[src/rtl/vm3_mmu_ctl_if.sv]
// Bus bundle for vm3_mmu_ctl: host register bus, W-bit requester, lookup port and RAM ports.
// slave = controller view, master = requester/RAM environment view.
interface vm3_mmu_ctl_if #(
  parameter int AW = 5,
  parameter int DW = 16
);
  logic          busy;
  logic          host_req;
  logic          host_we;
  logic [1:0]    host_be;
  logic [AW-1:0] host_addr;
  logic [DW-1:0] host_wdata;
  logic          host_ack;
  logic          host_rdy;
  logic [DW-1:0] host_rdata;
  logic          wb_req;
  logic [AW-1:0] wb_addr;
  logic          wb_ack;
  logic          lk_req;
  logic [AW-1:0] lk_addr;
  logic          lk_vld;
  logic [DW-1:0] lk_data;
  logic [AW-1:0] ram_addr_a;
  logic          ram_wren_a;
  logic [1:0]    ram_be_a;
  logic [DW-1:0] ram_data_a;
  logic [DW-1:0] ram_q_a;
  logic [AW-1:0] ram_addr_b;
  logic          ram_wren_b;
  logic [DW-1:0] ram_q_b;

  modport slave (
    input  host_req, host_we, host_be, host_addr, host_wdata,
    input  wb_req, wb_addr, lk_req, lk_addr, ram_q_a, ram_q_b,
    output busy, host_ack, host_rdy, host_rdata, wb_ack, lk_vld, lk_data,
    output ram_addr_a, ram_wren_a, ram_be_a, ram_data_a, ram_addr_b, ram_wren_b
  );

  modport master (
    output host_req, host_we, host_be, host_addr, host_wdata,
    output wb_req, wb_addr, lk_req, lk_addr, ram_q_a, ram_q_b,
    input  busy, host_ack, host_rdy, host_rdata, wb_ack, lk_vld, lk_data,
    input  ram_addr_a, ram_wren_a, ram_be_a, ram_data_a, ram_addr_b, ram_wren_b
  );
endinterface

[src/rtl/vm3_mmu_ctl.sv]
// vm3_mmu_ctl: access controller for the MMU PAR/PDR dual-port RAM (clear, port A arbitration, lookups).
// Define VM3_MMU_WBIT_EN to include the PDR W-bit read-modify-write requester.
module vm3_mmu_ctl #(
  parameter int AW = 5,
  parameter int DW = 16,
  parameter int WB = 6
) (
  input logic          clock,
  input logic          reset,
  vm3_mmu_ctl_if.slave bus
);

`ifdef VM3_MMU_WBIT_EN
  typedef enum logic [1:0] {ST_CLR = 2'd0, ST_RUN = 2'd1, ST_RMW = 2'd2} state_t;
`else
  typedef enum logic [1:0] {ST_CLR = 2'd0, ST_RUN = 2'd1} state_t;
`endif

  localparam logic [7:0] WB_MASK = 8'(1 << WB);

  state_t        state_r;
  logic [AW-1:0] cnt_r;
  logic          host_rdy_r;
  logic          host_rd_r;
  logic          lk_vld_r;
  logic          lk_pend_r;
  logic [AW-1:0] lk_pend_addr_r;

  logic          grant_host_s;
  logic [AW-1:0] addr_a_s;
  logic          wren_a_s;
  logic [1:0]    be_a_s;
  logic [DW-1:0] data_a_s;
  logic          wren_a_g_s;
  logic          lk_want_s;
  logic [AW-1:0] lk_addr_s;
  logic          lk_block_s;
  logic          lk_issue_s;

`ifdef VM3_MMU_WBIT_EN
  logic          rr_wb_last_r;
  logic          wb_ack_r;
  logic [AW-1:0] wb_addr_r;
  logic          grant_wb_s;

  function automatic logic [DW-1:0] set_wbit(input logic [DW-1:0] q);
    set_wbit = {q[DW-1:8], q[7:0] | WB_MASK};
  endfunction
`else
  logic          wb_unused_s;
  assign wb_unused_s = ^{bus.wb_req, bus.wb_addr, WB_MASK};
`endif

  // Port A source select: clear sweep, arbitrated host / W-bit read, or RMW write-back.
  always_comb begin
    grant_host_s = 1'b0;
`ifdef VM3_MMU_WBIT_EN
    grant_wb_s   = 1'b0;
`endif
    addr_a_s     = bus.host_addr;
    wren_a_s     = 1'b0;
    be_a_s       = 2'b00;
    data_a_s     = {DW{1'b0}};
    case (state_r)
      ST_CLR: begin
        addr_a_s = cnt_r;
        wren_a_s = 1'b1;
        be_a_s   = 2'b11;
      end
      ST_RUN: begin
`ifdef VM3_MMU_WBIT_EN
        // On contention the requester not served last wins.
        if (bus.wb_req && (!bus.host_req || !rr_wb_last_r)) begin
          grant_wb_s = 1'b1;
          addr_a_s   = bus.wb_addr;
        end else begin
          grant_host_s = bus.host_req;
        end
`else
        grant_host_s = bus.host_req;
`endif
        if (grant_host_s) begin
          wren_a_s = bus.host_we;
          be_a_s   = bus.host_be;
          data_a_s = bus.host_wdata;
        end else begin
          wren_a_s = 1'b0;
        end
      end
`ifdef VM3_MMU_WBIT_EN
      ST_RMW: begin
        addr_a_s = wb_addr_r;
        if (!bus.ram_q_a[WB]) begin
          wren_a_s = 1'b1;
          be_a_s   = 2'b01;
          data_a_s = set_wbit(bus.ram_q_a);
        end else begin
          wren_a_s = 1'b0;
        end
      end
`endif
      default: begin
        addr_a_s = bus.host_addr;
      end
    endcase
  end

  // A write in the reset cycle is dropped; a lookup hitting the port A write address waits a cycle.
  assign wren_a_g_s = wren_a_s & ~reset;
  assign lk_want_s  = lk_pend_r | bus.lk_req;
  assign lk_addr_s  = lk_pend_r ? lk_pend_addr_r : bus.lk_addr;
  assign lk_block_s = (state_r == ST_CLR) || (wren_a_g_s && (addr_a_s == lk_addr_s));
  assign lk_issue_s = lk_want_s & ~lk_block_s & ~reset;

  // Controller state machine with response pipeline registers.
  always_ff @(posedge clock) begin
    if (reset) begin
      state_r        <= ST_CLR;
      cnt_r          <= {AW{1'b0}};
      host_rdy_r     <= 1'b0;
      host_rd_r      <= 1'b0;
      lk_vld_r       <= 1'b0;
      lk_pend_r      <= 1'b0;
      lk_pend_addr_r <= {AW{1'b0}};
`ifdef VM3_MMU_WBIT_EN
      rr_wb_last_r   <= 1'b1;
      wb_ack_r       <= 1'b0;
      wb_addr_r      <= {AW{1'b0}};
`endif
    end else begin
      host_rdy_r     <= grant_host_s;
      host_rd_r      <= grant_host_s & ~bus.host_we;
      lk_vld_r       <= lk_issue_s;
      lk_pend_r      <= lk_want_s & lk_block_s;
      lk_pend_addr_r <= lk_addr_s;
`ifdef VM3_MMU_WBIT_EN
      wb_ack_r       <= grant_wb_s;
      if (grant_host_s) begin
        rr_wb_last_r <= 1'b0;
      end else if (grant_wb_s) begin
        rr_wb_last_r <= 1'b1;
        wb_addr_r    <= bus.wb_addr;
      end else begin
        rr_wb_last_r <= rr_wb_last_r;
      end
`endif
      case (state_r)
        ST_CLR: begin
          cnt_r <= cnt_r + AW'(1);
          if (&cnt_r) begin
            state_r <= ST_RUN;
          end
        end
        ST_RUN: begin
`ifdef VM3_MMU_WBIT_EN
          if (grant_wb_s) begin
            state_r <= ST_RMW;
          end
`else
          state_r <= ST_RUN;
`endif
        end
`ifdef VM3_MMU_WBIT_EN
        ST_RMW: begin
          state_r <= ST_RUN;
        end
`endif
        default: begin
          state_r <= ST_CLR;
        end
      endcase
    end
  end

  assign bus.busy       = (state_r == ST_CLR);
  assign bus.host_ack   = grant_host_s & ~reset;
  assign bus.host_rdy   = host_rdy_r;
  assign bus.host_rdata = (host_rdy_r && host_rd_r) ? bus.ram_q_a : {DW{1'b0}};
  assign bus.lk_vld     = lk_vld_r;
  assign bus.lk_data    = lk_vld_r ? bus.ram_q_b : {DW{1'b0}};
  assign bus.ram_addr_a = addr_a_s;
  assign bus.ram_wren_a = wren_a_g_s;
  assign bus.ram_be_a   = be_a_s;
  assign bus.ram_data_a = data_a_s;
  assign bus.ram_addr_b = lk_addr_s;
  assign bus.ram_wren_b = 1'b0;
`ifdef VM3_MMU_WBIT_EN
  assign bus.wb_ack     = wb_ack_r;
`else
  assign bus.wb_ack     = 1'b0;
`endif

endmodule
[src/flat_wrapper.sv]
// flat-port wrapper written by rule: the top's interface ports become plain ports
module vm3_mmu_ctl_flat 
#(
  parameter int AW = 5,
  parameter int DW = 16,
  parameter int WB = 6
)
  (clock, reset, bus_host_req, bus_host_we, bus_host_be, bus_host_addr, bus_host_wdata, bus_wb_req, bus_wb_addr, bus_lk_req, bus_lk_addr, bus_ram_q_a, bus_ram_q_b, bus_busy, bus_host_ack, bus_host_rdy, bus_host_rdata, bus_wb_ack, bus_lk_vld, bus_lk_data, bus_ram_addr_a, bus_ram_wren_a, bus_ram_be_a, bus_ram_data_a, bus_ram_addr_b, bus_ram_wren_b);
  vm3_mmu_ctl_if #(.AW(AW), .DW(DW)) bus_i ();
  input logic clock;
  input logic reset;
  input wire logic [$bits(bus_i.host_req)-1:0] bus_host_req;
  input wire logic [$bits(bus_i.host_we)-1:0] bus_host_we;
  input wire logic [$bits(bus_i.host_be)-1:0] bus_host_be;
  input wire logic [$bits(bus_i.host_addr)-1:0] bus_host_addr;
  input wire logic [$bits(bus_i.host_wdata)-1:0] bus_host_wdata;
  input wire logic [$bits(bus_i.wb_req)-1:0] bus_wb_req;
  input wire logic [$bits(bus_i.wb_addr)-1:0] bus_wb_addr;
  input wire logic [$bits(bus_i.lk_req)-1:0] bus_lk_req;
  input wire logic [$bits(bus_i.lk_addr)-1:0] bus_lk_addr;
  input wire logic [$bits(bus_i.ram_q_a)-1:0] bus_ram_q_a;
  input wire logic [$bits(bus_i.ram_q_b)-1:0] bus_ram_q_b;
  output wire logic [$bits(bus_i.busy)-1:0] bus_busy;
  output wire logic [$bits(bus_i.host_ack)-1:0] bus_host_ack;
  output wire logic [$bits(bus_i.host_rdy)-1:0] bus_host_rdy;
  output wire logic [$bits(bus_i.host_rdata)-1:0] bus_host_rdata;
  output wire logic [$bits(bus_i.wb_ack)-1:0] bus_wb_ack;
  output wire logic [$bits(bus_i.lk_vld)-1:0] bus_lk_vld;
  output wire logic [$bits(bus_i.lk_data)-1:0] bus_lk_data;
  output wire logic [$bits(bus_i.ram_addr_a)-1:0] bus_ram_addr_a;
  output wire logic [$bits(bus_i.ram_wren_a)-1:0] bus_ram_wren_a;
  output wire logic [$bits(bus_i.ram_be_a)-1:0] bus_ram_be_a;
  output wire logic [$bits(bus_i.ram_data_a)-1:0] bus_ram_data_a;
  output wire logic [$bits(bus_i.ram_addr_b)-1:0] bus_ram_addr_b;
  output wire logic [$bits(bus_i.ram_wren_b)-1:0] bus_ram_wren_b;
  assign bus_i.host_req = bus_host_req;
  assign bus_i.host_we = bus_host_we;
  assign bus_i.host_be = bus_host_be;
  assign bus_i.host_addr = bus_host_addr;
  assign bus_i.host_wdata = bus_host_wdata;
  assign bus_i.wb_req = bus_wb_req;
  assign bus_i.wb_addr = bus_wb_addr;
  assign bus_i.lk_req = bus_lk_req;
  assign bus_i.lk_addr = bus_lk_addr;
  assign bus_i.ram_q_a = bus_ram_q_a;
  assign bus_i.ram_q_b = bus_ram_q_b;
  assign bus_busy = bus_i.busy;
  assign bus_host_ack = bus_i.host_ack;
  assign bus_host_rdy = bus_i.host_rdy;
  assign bus_host_rdata = bus_i.host_rdata;
  assign bus_wb_ack = bus_i.wb_ack;
  assign bus_lk_vld = bus_i.lk_vld;
  assign bus_lk_data = bus_i.lk_data;
  assign bus_ram_addr_a = bus_i.ram_addr_a;
  assign bus_ram_wren_a = bus_i.ram_wren_a;
  assign bus_ram_be_a = bus_i.ram_be_a;
  assign bus_ram_data_a = bus_i.ram_data_a;
  assign bus_ram_addr_b = bus_i.ram_addr_b;
  assign bus_ram_wren_b = bus_i.ram_wren_b;
  vm3_mmu_ctl #(.AW(AW), .DW(DW), .WB(WB)) u_core (.clock(clock), .reset(reset), .bus(bus_i));
endmodule
[config.mk]
export PLATFORM = ihp-sg13g2
export DESIGN_NAME = vm3_mmu_ctl_flat
export DESIGN_NICKNAME = d
export VERILOG_FILES = /design/src/rtl/vm3_mmu_ctl_if.sv /design/src/rtl/vm3_mmu_ctl.sv /design/src/flat_wrapper.sv
export SDC_FILE = /design/constraint.sdc
export NUM_CORES = 1
export LEC_CHECK = 0
export ABC_AREA = 1
export BUFFER_PORTS_ARGS = -buffer_cell sg13g2_buf_2
export CORE_UTILIZATION = 43
export DETAILED_ROUTE_END_ITERATION = 10
export GPL_TIMING_DRIVEN = 1
export PLACE_DENSITY_LB_ADDON = 0.3
export SLEW_MARGIN = 20
export SYNTH_ARGS = -nofsm -noshare
export SYNTH_HDL_FRONTEND = slang
export SYNTH_SLANG_ARGS = --single-unit
[constraint.sdc]
create_clock -name clock -period 2.6 [get_ports clock]
set_input_delay 0.26 -clock clock [delete_from_list [all_inputs] [get_ports clock]]
set_output_delay 0.26 -clock clock [all_outputs]
set_load 0.1 [all_outputs]
==> impl_results.md, run 1 <==
* Cells after synthesis at 205
* Setup Viol. Count Final at 0
* Metal4 WL post-DR at 86 um
* CTS sink cnt at 15
* Max-Cap Viols at 0
* Metal3 Routed Length at 3.86 mm
* Min-Delay Path Class: in -> reg
* Initial Utilization at 0.447
* Die height at 109 um
* Top cells by area, synth: dfrbpq_1 31%, nand2_1 21%, nor2b_1 13%
* # Taps at 0
* VDD IR-drop max at 0.00476 V
* Area Growth Syn to Fin at 51.7%
* Req. time, crit path at 2.34 ns
* Setup TNS at 0 ns
* CTS tree: built
* Dpl cells at 351
* Pins over their fanout limit at 0
* Outcome: complete, no violations
* Worst-path maximum fanout at 8
* Routed len/inst at 19.4 um
* Clock skew at 0.00153 ns
* Cell Pwr Density at 162 nW/um2
* Metal2 wire length at 2.99 mm
* CTS Buffer Depth at 2
* Final nets at 429
* Syn_area_per_cell at 11.5 um2
* Final std cells w/o fill at 357
* CTS Buf Count at 5
* Initial antenna violation count at 0
* H-tree levels at 2
* ANT nets after route at 0
* #FFs+latches synth at 15
* Most used cell, CP: buf_1
* I/O Buffers at 129
* Max-slew headroom at 0.911
* Reg clk slew, reported paths at 0.03 ns
* CP peak stage delay at 0.24 ns
* Total global-route track usage at 0.0791
* Peak Freq at 676 MHz
* Endpoints failing hold at 0
* Setup ws final at 1.12 ns
* Synth cell types at 19
* Seq/Total Area, Yosys at 0.312
* Area fraction of the dominant cell type after synthesis at 0.312
* Total power at 0.579 mW
* Global Route Metal4 Usage at 0
* Worst path slowest cell: buf_2
* Biggest area consumer among synthesized cells: dfrbpq_1
* DRC Markers at 0
* RSZ-0062 raised after global routing: no
* Cell Rows at 19
* Arr. time, crit path at 1.22 ns
* Crit path capture type: primary output
* Final min period at 1.48 ns
* Clock Latency Late Sink at 0.18 ns
* Worst Setup Path Type: reg -> out
* DP Worst Slack at 1.30 ns
* Initial DRT Pass Iterations at 4
* Cell with the most instances after synthesis: nand2_1
* Largest net degree at the start of global routing at 9
* Synth Warn # at 1
* Vias per cell at 4.28
* Period utilization at 0.569
* CTS resizes at 0
* Total gr overflow at 0
* Drt initial violations at 84
* Vias at 1527
* Mapped Area at 2360 um2
* Filler cells at 308
* Number of global-route vias before repair at 1522
* Worst Max-Slew Pin Slew at 0.224 ns
* Most frequent cells after synthesis: 67 x nand2_1, 35 x inv_1, 33 x nor2b_1
* Antenna cells at 0
* Boundary Pins at 138
* CP cell instances: buf_1 -> nand2_2 -> buf_1 -> nor2b_1 -> buf_2
* Metal3 Usage GRT at 0.151
* First-pass GRT wire length at 10.3 mm
* Setup Buffers After CTS at 0
* Hold Buf Count CTS at 0
* Core area at 5270 um2
* Die area at 11900 um2
* DPL Wire Length at 6.25 mm
* Area of the multi-input gates at 1160 um2
* Metal2 Use GR at 0.166
* CP delay by family, top: buffers and inverters
* CP startpoint kind: flip-flop
* Root buffer selected by CTS: buf_4
* Final wirelength at 6.93 mm
* Buf/Inv on CP at 3
* Sequential Area at 735 um2
* P_leak at 124 nW
* Synth Flop Type: dfrbpq_1
* Max-slew violations at 0
* Die W at 109 um
* Share of post-route cells with drive strength above 1 at 0.392
* Routability-driven placement congestion ratio at 0.614
* Most Used Layer, Global Route: Metal2
[path summary, 6_finish.rpt]
path / startpoint / end / slack, ns / cells after the start
worst max-delay path: u_core.state_r[0] / bus_ram_data_a[0] / 1.12 / 5
worst min-delay path: bus_host_we / u_core.host_rd_r / 0.21 / 2
worst min register to register: u_core.lk_pend_addr_r[3] / u_core.lk_pend_addr_r[3] / 0.30 / 2
worst max register to register: u_core.state_r[0] / u_core.bus.lk_vld / 1.32 / 10
[metal layers]
metal   vias up  part of all wire
Metal5        -                 0
Metal4        0             0.012
Metal3       19              0.56
Metal2      617              0.43
Metal1      891                 -
[flip-flops by register name, summed over array words and instances, names as in the netlist]
| register | cells |
|---|---|
| u_core.bus.host_rdy | 1 |
| u_core.cnt_r | 5 |
| u_core.lk_pend_r | 1 |
| u_core.bus.lk_vld | 1 |
| u_core.host_rd_r | 1 |
| u_core.lk_pend_addr_r | 5 |
| u_core.state_r | 1 |
[placed cells by master, fill, tap and decap left out]
| cell type | n |
|---|---|
| buf_2 | 129 |
| nand2_1 | 67 |
| inv_1 | 36 |
| nor2b_1 | 33 |
| nor2_1 | 17 |
| dfrbpq_1 | 15 |
| tiehi | 15 |
| buf_1 | 12 |
| nor3_1 | 6 |
| a21oi_1 | 5 |
| buf_4 | 5 |
| nand2_2 | 4 |
| inv_8 | 2 |
| o21ai_1 | 2 |
| a21o_1 | 2 |
| xnor2_1 | 2 |
| tielo | 2 |
| nand2b_1 | 1 |
| a221oi_1 | 1 |
| nand3_1 | 1 |
[kinds of logic (layout without fill, tap and decap cells)]
family          Yosys count  count (layout)  synth area share
other cells               2              17           0.00615
simple gates            129             129             0.435
xor+xnor                  2               2            0.0123
compound gates           10              10            0.0438
buf+inv                  47             184             0.192
flops                    15              15             0.312
[layout make-up]
class,instances,area share
timing repair buffer,141,0.351
clock inverter,1,0.00152
sequential,15,0.205
clock buffer,5,0.0203
inverter,37,0.0634
tie,17,0.0345
multi-input combinational,141,0.324
[metrics by stage]
step / hold WS [ns] / instance area [um2] / utilization
global placement: 0.292 / 3500 / 0.664
finish: 0.210 / 3580 / 0.678
global route: 0.208 / 3580 / 0.678
floorplan: 0.275 / 2470 / -
detailed placement: 0.300 / 3500 / 0.664
CTS: 0.205 / 3580 / 0.678
[worst register-to-register path, delay by kind of cell (launching register included)]
family | cells | stage delay, ns
AND/OR/NAND/NOR | 6 | 0.41
buffers and inverters | 3 | 0.43
XOR/XNOR | 1 | 0.12
flip-flops | 1 | 0.21
[where the power goes]
part / total (mW) / switching (mW) / internal (mW)
sequential: 0.325 / 0.00297 / 0.322
combinational: 0.129 / 0.0776 / 0.0517
clock: 0.124 / 0.0527 / 0.0714
(Power assumes the default switching activity.)
==> run 2, diff against run 1 <==
CORE_UTILIZATION = 40   (was 43)
clock period = 1.4 ns   (was 2.6 ns; I/O delays follow)
==> run 2 against run 1 <==
- register-to-register slack worse by 1.0 ns
- cell count up 0.28%
- critical endpoint is now bus_ram_addr_a[2]
- global-route usage down 0.48 points
- clock-buffer cell count up 2
- core utilization down 2.4 points
- critical path type unchanged
- clock power up 100%
- die area up 5.1%
- first-iteration DRC count up 1.2%
- largest power group unchanged
==> impl_results.md, run 2 (synthesis gave the netlist of run 1 again) <==
* Final wirelength at 6.98 mm (was 6.93 mm)
* Setup Viol. Count Final at 0 (unchanged)
* Vias per cell at 4.30 (was 4.28)
* Total power at 1.09 mW (was 0.579 mW)
* Metal4 WL post-DR at 34 um (was 86 um)
* CP startpoint kind: flip-flop (unchanged)
* Worst-path maximum fanout at 8 (unchanged)
* I/O Buffers at 129 (unchanged)
* Worst Max-Slew Pin Slew at 0.224 ns (about the same)
* Commonest non-fill, non-tap cell in the layout: buf_2 (unchanged)
* CTS resizes at 0 (unchanged)
* Cell Pwr Density at 305 nW/um2 (was 162 nW/um2)
* Fin Hold WS at 0.0856 ns (was 0.210 ns)
* RSZ-0062 raised after global routing: no (unchanged)
* First-pass GRT wire length at 10.1 mm (was 10.3 mm)
* Max-slew headroom at 0.911 (about the same)
* Die W at 112 um (was 109 um)
* P_leak at 138 nW (was 124 nW)
* Pins over their fanout limit at 0 (unchanged)
* CTS Buf Count at 5 (unchanged)
* Buf/Inv on CP at 3 (unchanged)
* Crit path capture type: primary output (unchanged)
* Final min period at 1.25 ns
* Worst path slowest cell: dfrbpq_2 (was buf_2)
* Vias at 1539 (was 1527)
* DRC Markers at 0 (unchanged)
* CP delay by family, top: buffers and inverters (unchanged)
* Initial Utilization at 0.430 (was 0.447)
* Sequential Area at 737 um2 (was 735 um2)
* Largest registers: u_core.cnt_r x5, u_core.lk_pend_addr_r x5 (unchanged)
* Cell Rows at 19 (unchanged)
* Root buffer selected by CTS: buf_4 (unchanged)
* Reg clk slew, reported paths at 0.03 ns (about the same)
* Number of global-route vias before repair at 1491 (was 1522)
* Metal3 Routed Length at 2.98 mm (was 3.86 mm)
* Area of the multi-input gates at 1160 um2 (unchanged)
* Outcome: complete, no violations (unchanged)
* Endpoints failing hold at 0 (unchanged)
* Routability-driven placement congestion ratio at 0.511 (was 0.614)
* CTS tree: built (unchanged)
* Setup Buffers After CTS at 0 (unchanged)
* Die height at 112 um (was 109 um)
* Initial DRT Pass Iterations at 4 (unchanged)
* CP cell instances: buf_1 -> buf_1 -> nand2_1 -> o21ai_1 -> buf_2 (was buf_1 -> nand2_2 -> buf_1 -> nor2b_1 -> buf_2)
* CTS sink cnt at 15 (unchanged)
* Final nets at 428 (was 429)
* Routed len/inst at 19.5 um (was 19.4 um)
* Peak Freq at 803 MHz
* CTS Buffer Depth at 2 (unchanged)
* Max-Cap Viols at 0 (unchanged)
* H-tree levels at 2 (unchanged)
* Req. time, crit path at 1.26 ns (was 2.34 ns)
* Largest net degree at the start of global routing at 9 (unchanged)
* Hold Buf Count CTS at 0 (unchanged)
* Max-slew violations at 0 (unchanged)
* Period utilization at 0.890
* Most used cell, CP: buf_1 (unchanged)
* Arr. time, crit path at 1.11 ns (was 1.22 ns)
* Total global-route track usage at 0.0743 (was 0.0791)
* Metal2 wire length at 3.96 mm (was 2.99 mm)
* Antenna cells at 0 (unchanged)
* ANT nets after route at 0 (unchanged)
* Core area at 5480 um2 (was 5270 um2)
* # Taps at 0 (unchanged)
* Initial antenna violation count at 0 (unchanged)
* Clock skew at 0.00481 ns (was 0.00153 ns)
* Filler cells at 317 (was 308)
* Drt initial violations at 85 (was 84)
* Die area at 12500 um2 (was 11900 um2)
* Boundary Pins at 138 (unchanged)
* Total gr overflow at 0 (unchanged)
* Area Growth Syn to Fin at 52.1% (was 51.7%)
* VDD IR-drop max at 0.0145 V (was 0.00476 V)
* DPL Wire Length at 6.24 mm (was 6.25 mm)
* CP peak stage delay at 0.26 ns (was 0.24 ns)
* Share of post-route cells with drive strength above 1 at 0.394 (was 0.392)
* Clock Latency Late Sink at 0.18 ns (about the same)
* Most frequent cells in the layout: 129 x buf_2, 67 x nand2_1, 36 x inv_1 (unchanged)
* Worst Setup Path Type: reg -> out (unchanged)
* Min-Delay Path Class: in -> reg (unchanged)
[run 2: cell count changes in the layout (fill, tap and decap cells not counted), sizes merged]
cell | previous run | this run
buf | 146 | 147
[run 2: final cells by class]
class | instances | share of cell area
repair buffers | 140 | 0.349
inverters | 37 | 0.0632
tie cells | 17 | 0.0344
clock inverters | 1 | 0.00152
clock buffers | 7 | 0.0243
flip-flops and latches | 15 | 0.205
multi-input cells | 141 | 0.323
[run 2: metal layers]
metal,GRT usage,share of wire,vias up
Metal1,-,-,890
Metal2,0.198,0.57,634
Metal3,0.110,0.43,15
Metal4,0,0.0049,0
Metal5,0,0,-
[run 2: final timing paths]
check,depth (start not counted),slack [ns],startpoint,end
max,5,0.15,u_core.state_r[0],bus_ram_addr_a[2]
min reg2reg,2,0.31,u_core.lk_pend_addr_r[3],u_core.lk_pend_addr_r[3]
max reg2reg,9,0.29,u_core.state_r[0],u_core.bus.lk_vld
min,2,0.09,bus_host_we,u_core.host_rd_r
[run 2: per-stage QoR]
stage / utilization / cells / setup TNS, ns / instance area (um2) / setup slack [ns]
3_5_place_dp: 0.638 / 350 / 0 / 3490 / 0.304
6_report: 0.654 / 358 / 0 / 3590 / 0.154
5_1_grt: 0.654 / 358 / 0 / 3590 / 0.0315
2_1_floorplan: - / 220 / -3.47 / 2470 / -0.244
3_3_place_gp: 0.638 / 350 / 0 / 3490 / 0.328
4_1_cts: 0.654 / 358 / 0 / 3590 / 0.141
[run 2: worst register-to-register path: cells and delay by family (launching register included)]
family	cells	stage delay, ns
DFF	1	0.26
and+or+nand+nor	6	0.38
buffers and inverters	2	0.28
AOI/OAI and AO/OA	1	0.06
[run 2: power by group]
group	total [mW]	switching, mW	internal [mW]
registers	0.607	0.00843	0.599
logic	0.237	0.141	0.0957
clock network	0.248	0.0994	0.149
total	1.09	0.249	0.843
==> run 3, diff against run 2 <==
CORE_ASPECT_RATIO = 1.25   (was default)
==> run 3 against run 2 <==
- power increased by 0.38%
- flip-flop and latch count stayed put
- worst setup slack gained 0.043 ns
- clock-buffer cell count did not move
- cell area rose by 0.61%
- die area up 0.27%
- hold slack worse by 0.0032 ns
==> impl_results.md, run 3 (synthesis gave the netlist of run 1 again) <==
* Outcome: complete, no violations (unchanged)
* Initial Utilization at 0.416 (was 0.430)
* Worst Max-Slew Pin Slew at 0.227 ns (was 0.224 ns)
* Total gr overflow at 0 (unchanged)
* Period utilization at 0.859 (was 0.890)
* Endpoints failing hold at 0 (unchanged)
* Die area at 12500 um2 (about the same)
* Worst path slowest cell: dfrbpq_2 (unchanged)
* First-pass GRT wire length at 10.1 mm (about the same)
* Peak Freq at 831 MHz (was 803 MHz)
* Hold Buf Count CTS at 0 (unchanged)
* Arr. time, crit path at 1.06 ns (was 1.11 ns)
* CTS tree: built (unchanged)
* Flop2flop setup slack at 0.31 ns (was 0.29 ns)
* Filler cells at 335 (was 317)
* Commonest non-fill, non-tap cell in the layout: buf_2 (unchanged)
* Setup Viol. Count Final at 0 (unchanged)
* Metal3 Usage GRT at 0.110 (about the same)
* Largest registers: u_core.cnt_r x5, u_core.lk_pend_addr_r x5 (unchanged)
* CTS Buffer Depth at 2 (unchanged)
* Largest net degree at the start of global routing at 9 (unchanged)
* DPL Wire Length at 6.42 mm (was 6.24 mm)
* Area Growth Syn to Fin at 53.0% (was 52.1%)
* VDD IR-drop max at 0.00474 V (was 0.0145 V)
* P_leak at 148 nW (was 138 nW)
* Metal2 Use GR at 0.211 (was 0.198)
* Boundary Pins at 138 (unchanged)
* Routability-driven placement congestion ratio at 0.604 (was 0.511)
* Most frequent cells in the layout: 129 x buf_2, 67 x nand2_1, 36 x inv_1 (unchanged)
* H-tree levels at 2 (unchanged)
* Vias at 1588 (was 1539)
* DRC Markers at 0 (unchanged)
* Req. time, crit path at 1.26 ns (about the same)
* Most Used Layer, Global Route: Metal2 (unchanged)
* Vias per cell at 4.41 (was 4.30)
* CP startpoint kind: flip-flop (unchanged)
* I/O Buffers at 129 (unchanged)
* Initial DRT Pass Iterations at 4 (unchanged)
* Cell Rows at 22 (was 19)
* Pins over their fanout limit at 0 (unchanged)
* Total power at 1.10 mW (was 1.09 mW)
* Crit path capture type: primary output (unchanged)
* Die height at 121 um (was 112 um)
* Dpl cells at 352 (was 350)
* Core area at 5670 um2 (was 5480 um2)
* CTS resizes at 0 (unchanged)
* Max-slew headroom at 0.909 (was 0.911)
* CTS Buf Count at 5 (unchanged)
* Number of global-route vias before repair at 1457 (was 1491)
* CTS sink cnt at 15 (unchanged)
* Worst Setup Path Type: reg -> out (unchanged)
* RSZ-0062 raised after global routing: no (unchanged)
* Cell Pwr Density at 304 nW/um2 (was 305 nW/um2)
* Max-slew violations at 0 (unchanged)
* Share of post-route cells with drive strength above 1 at 0.394 (about the same)
* Root buffer selected by CTS: buf_4 (unchanged)
* CP cell instances: buf_1 -> buf_1 -> nand2_1 -> nand2_1 -> buf_2 (was buf_1 -> buf_1 -> nand2_1 -> o21ai_1 -> buf_2)
* Final std cells w/o fill at 360 (was 358)
* Antenna cells at 0 (unchanged)
* Clock skew at 0.00313 ns (was 0.00481 ns)
* Max-Cap Viols at 0 (unchanged)
* Drt initial violations at 97 (was 85)
* Routed len/inst at 19.8 um (was 19.5 um)
* Die W at 104 um (was 112 um)
* Initial antenna violation count at 0 (unchanged)
* CP delay by family, top: buffers and inverters (unchanged)
* CP peak stage delay at 0.25 ns (was 0.26 ns)
* Min-Delay Path Class: in -> reg (unchanged)
* Sequential Area at 737 um2 (unchanged)
* Final min period at 1.20 ns (was 1.25 ns)
* Area of the multi-input gates at 1160 um2 (unchanged)
* Buf/Inv on CP at 3 (unchanged)
* ANT nets after route at 0 (unchanged)
* Final wirelength at 7.11 mm (was 6.98 mm)
* Total global-route track usage at 0.0764 (was 0.0743)
* Setup Buffers After CTS at 0 (unchanged)
* Worst-path maximum fanout at 7 (was 8)
* Reg clk slew, reported paths at 0.03 ns (about the same)
* Global Route Metal4 Usage at 0 (unchanged)
* Final nets at 430 (was 428)
* Clock Latency Late Sink at 0.18 ns (about the same)
* # Taps at 0 (unchanged)
==> run 3: cell types whose count changed in the layout (fill, tap and decap cells not counted), sizes merged <==
cell	previous run	this run
buf	147	149
==> run 3: cell type report <==
class                           count  area share
Timing Repair Buffer              142       0.352
Tie cell                           17      0.0342
Inverter                           37      0.0628
Sequential cell                    15       0.204
Clock buffer                        7      0.0241
Multi-Input combinational cell    141       0.321
Clock inverter                      1     0.00151
==> run 3: path summary, 6_finish.rpt <==
kind                                        start           endpoint  cells past startpoint
worst max-delay path            u_core.state_r[0]  bus_ram_addr_a[4]                      5
worst min-delay path                  bus_host_we   u_core.host_rd_r                      2
worst max register to register  u_core.state_r[0]  u_core.bus.lk_vld                     10
worst min register to register    u_core.cnt_r[3]    u_core.cnt_r[3]                      2
==> run 3: per-stage QoR <==
step	setup slack [ns]	cell area (um2)	TNS, ns	util	hold WS (ns)
after floorplan	-0.244	2470	-3.47	-	0.199
final	0.197	3610	0	0.637	0.0825
after global routing	0.130	3610	0	0.637	0.0733
after CTS	0.186	3610	0	0.637	0.0737
after global placement	0.356	3520	0	0.620	0.269
after detailed placement	0.325	3520	0	0.620	0.269
==> run 3: report_power, final <==
part | switching (mW) | internal [mW]
Clock | 0.103 | 0.149
Combinational | 0.143 | 0.0960
Sequential | 0.00676 | 0.599
==> run 3: worst register-to-register path: cells and delay by family, from the launching register on <==
family	cells	stage delay (ns)
AND/OR/NAND/NOR	8	0.47
flip-flops	1	0.23
buffers and inverters	2	0.26
==> run 3: metal layers <==
metal,wire length [um],part of all wire
Metal2,4160,0.58
Metal3,2820,0.40
Metal4,137,0.019
Metal5,0,0
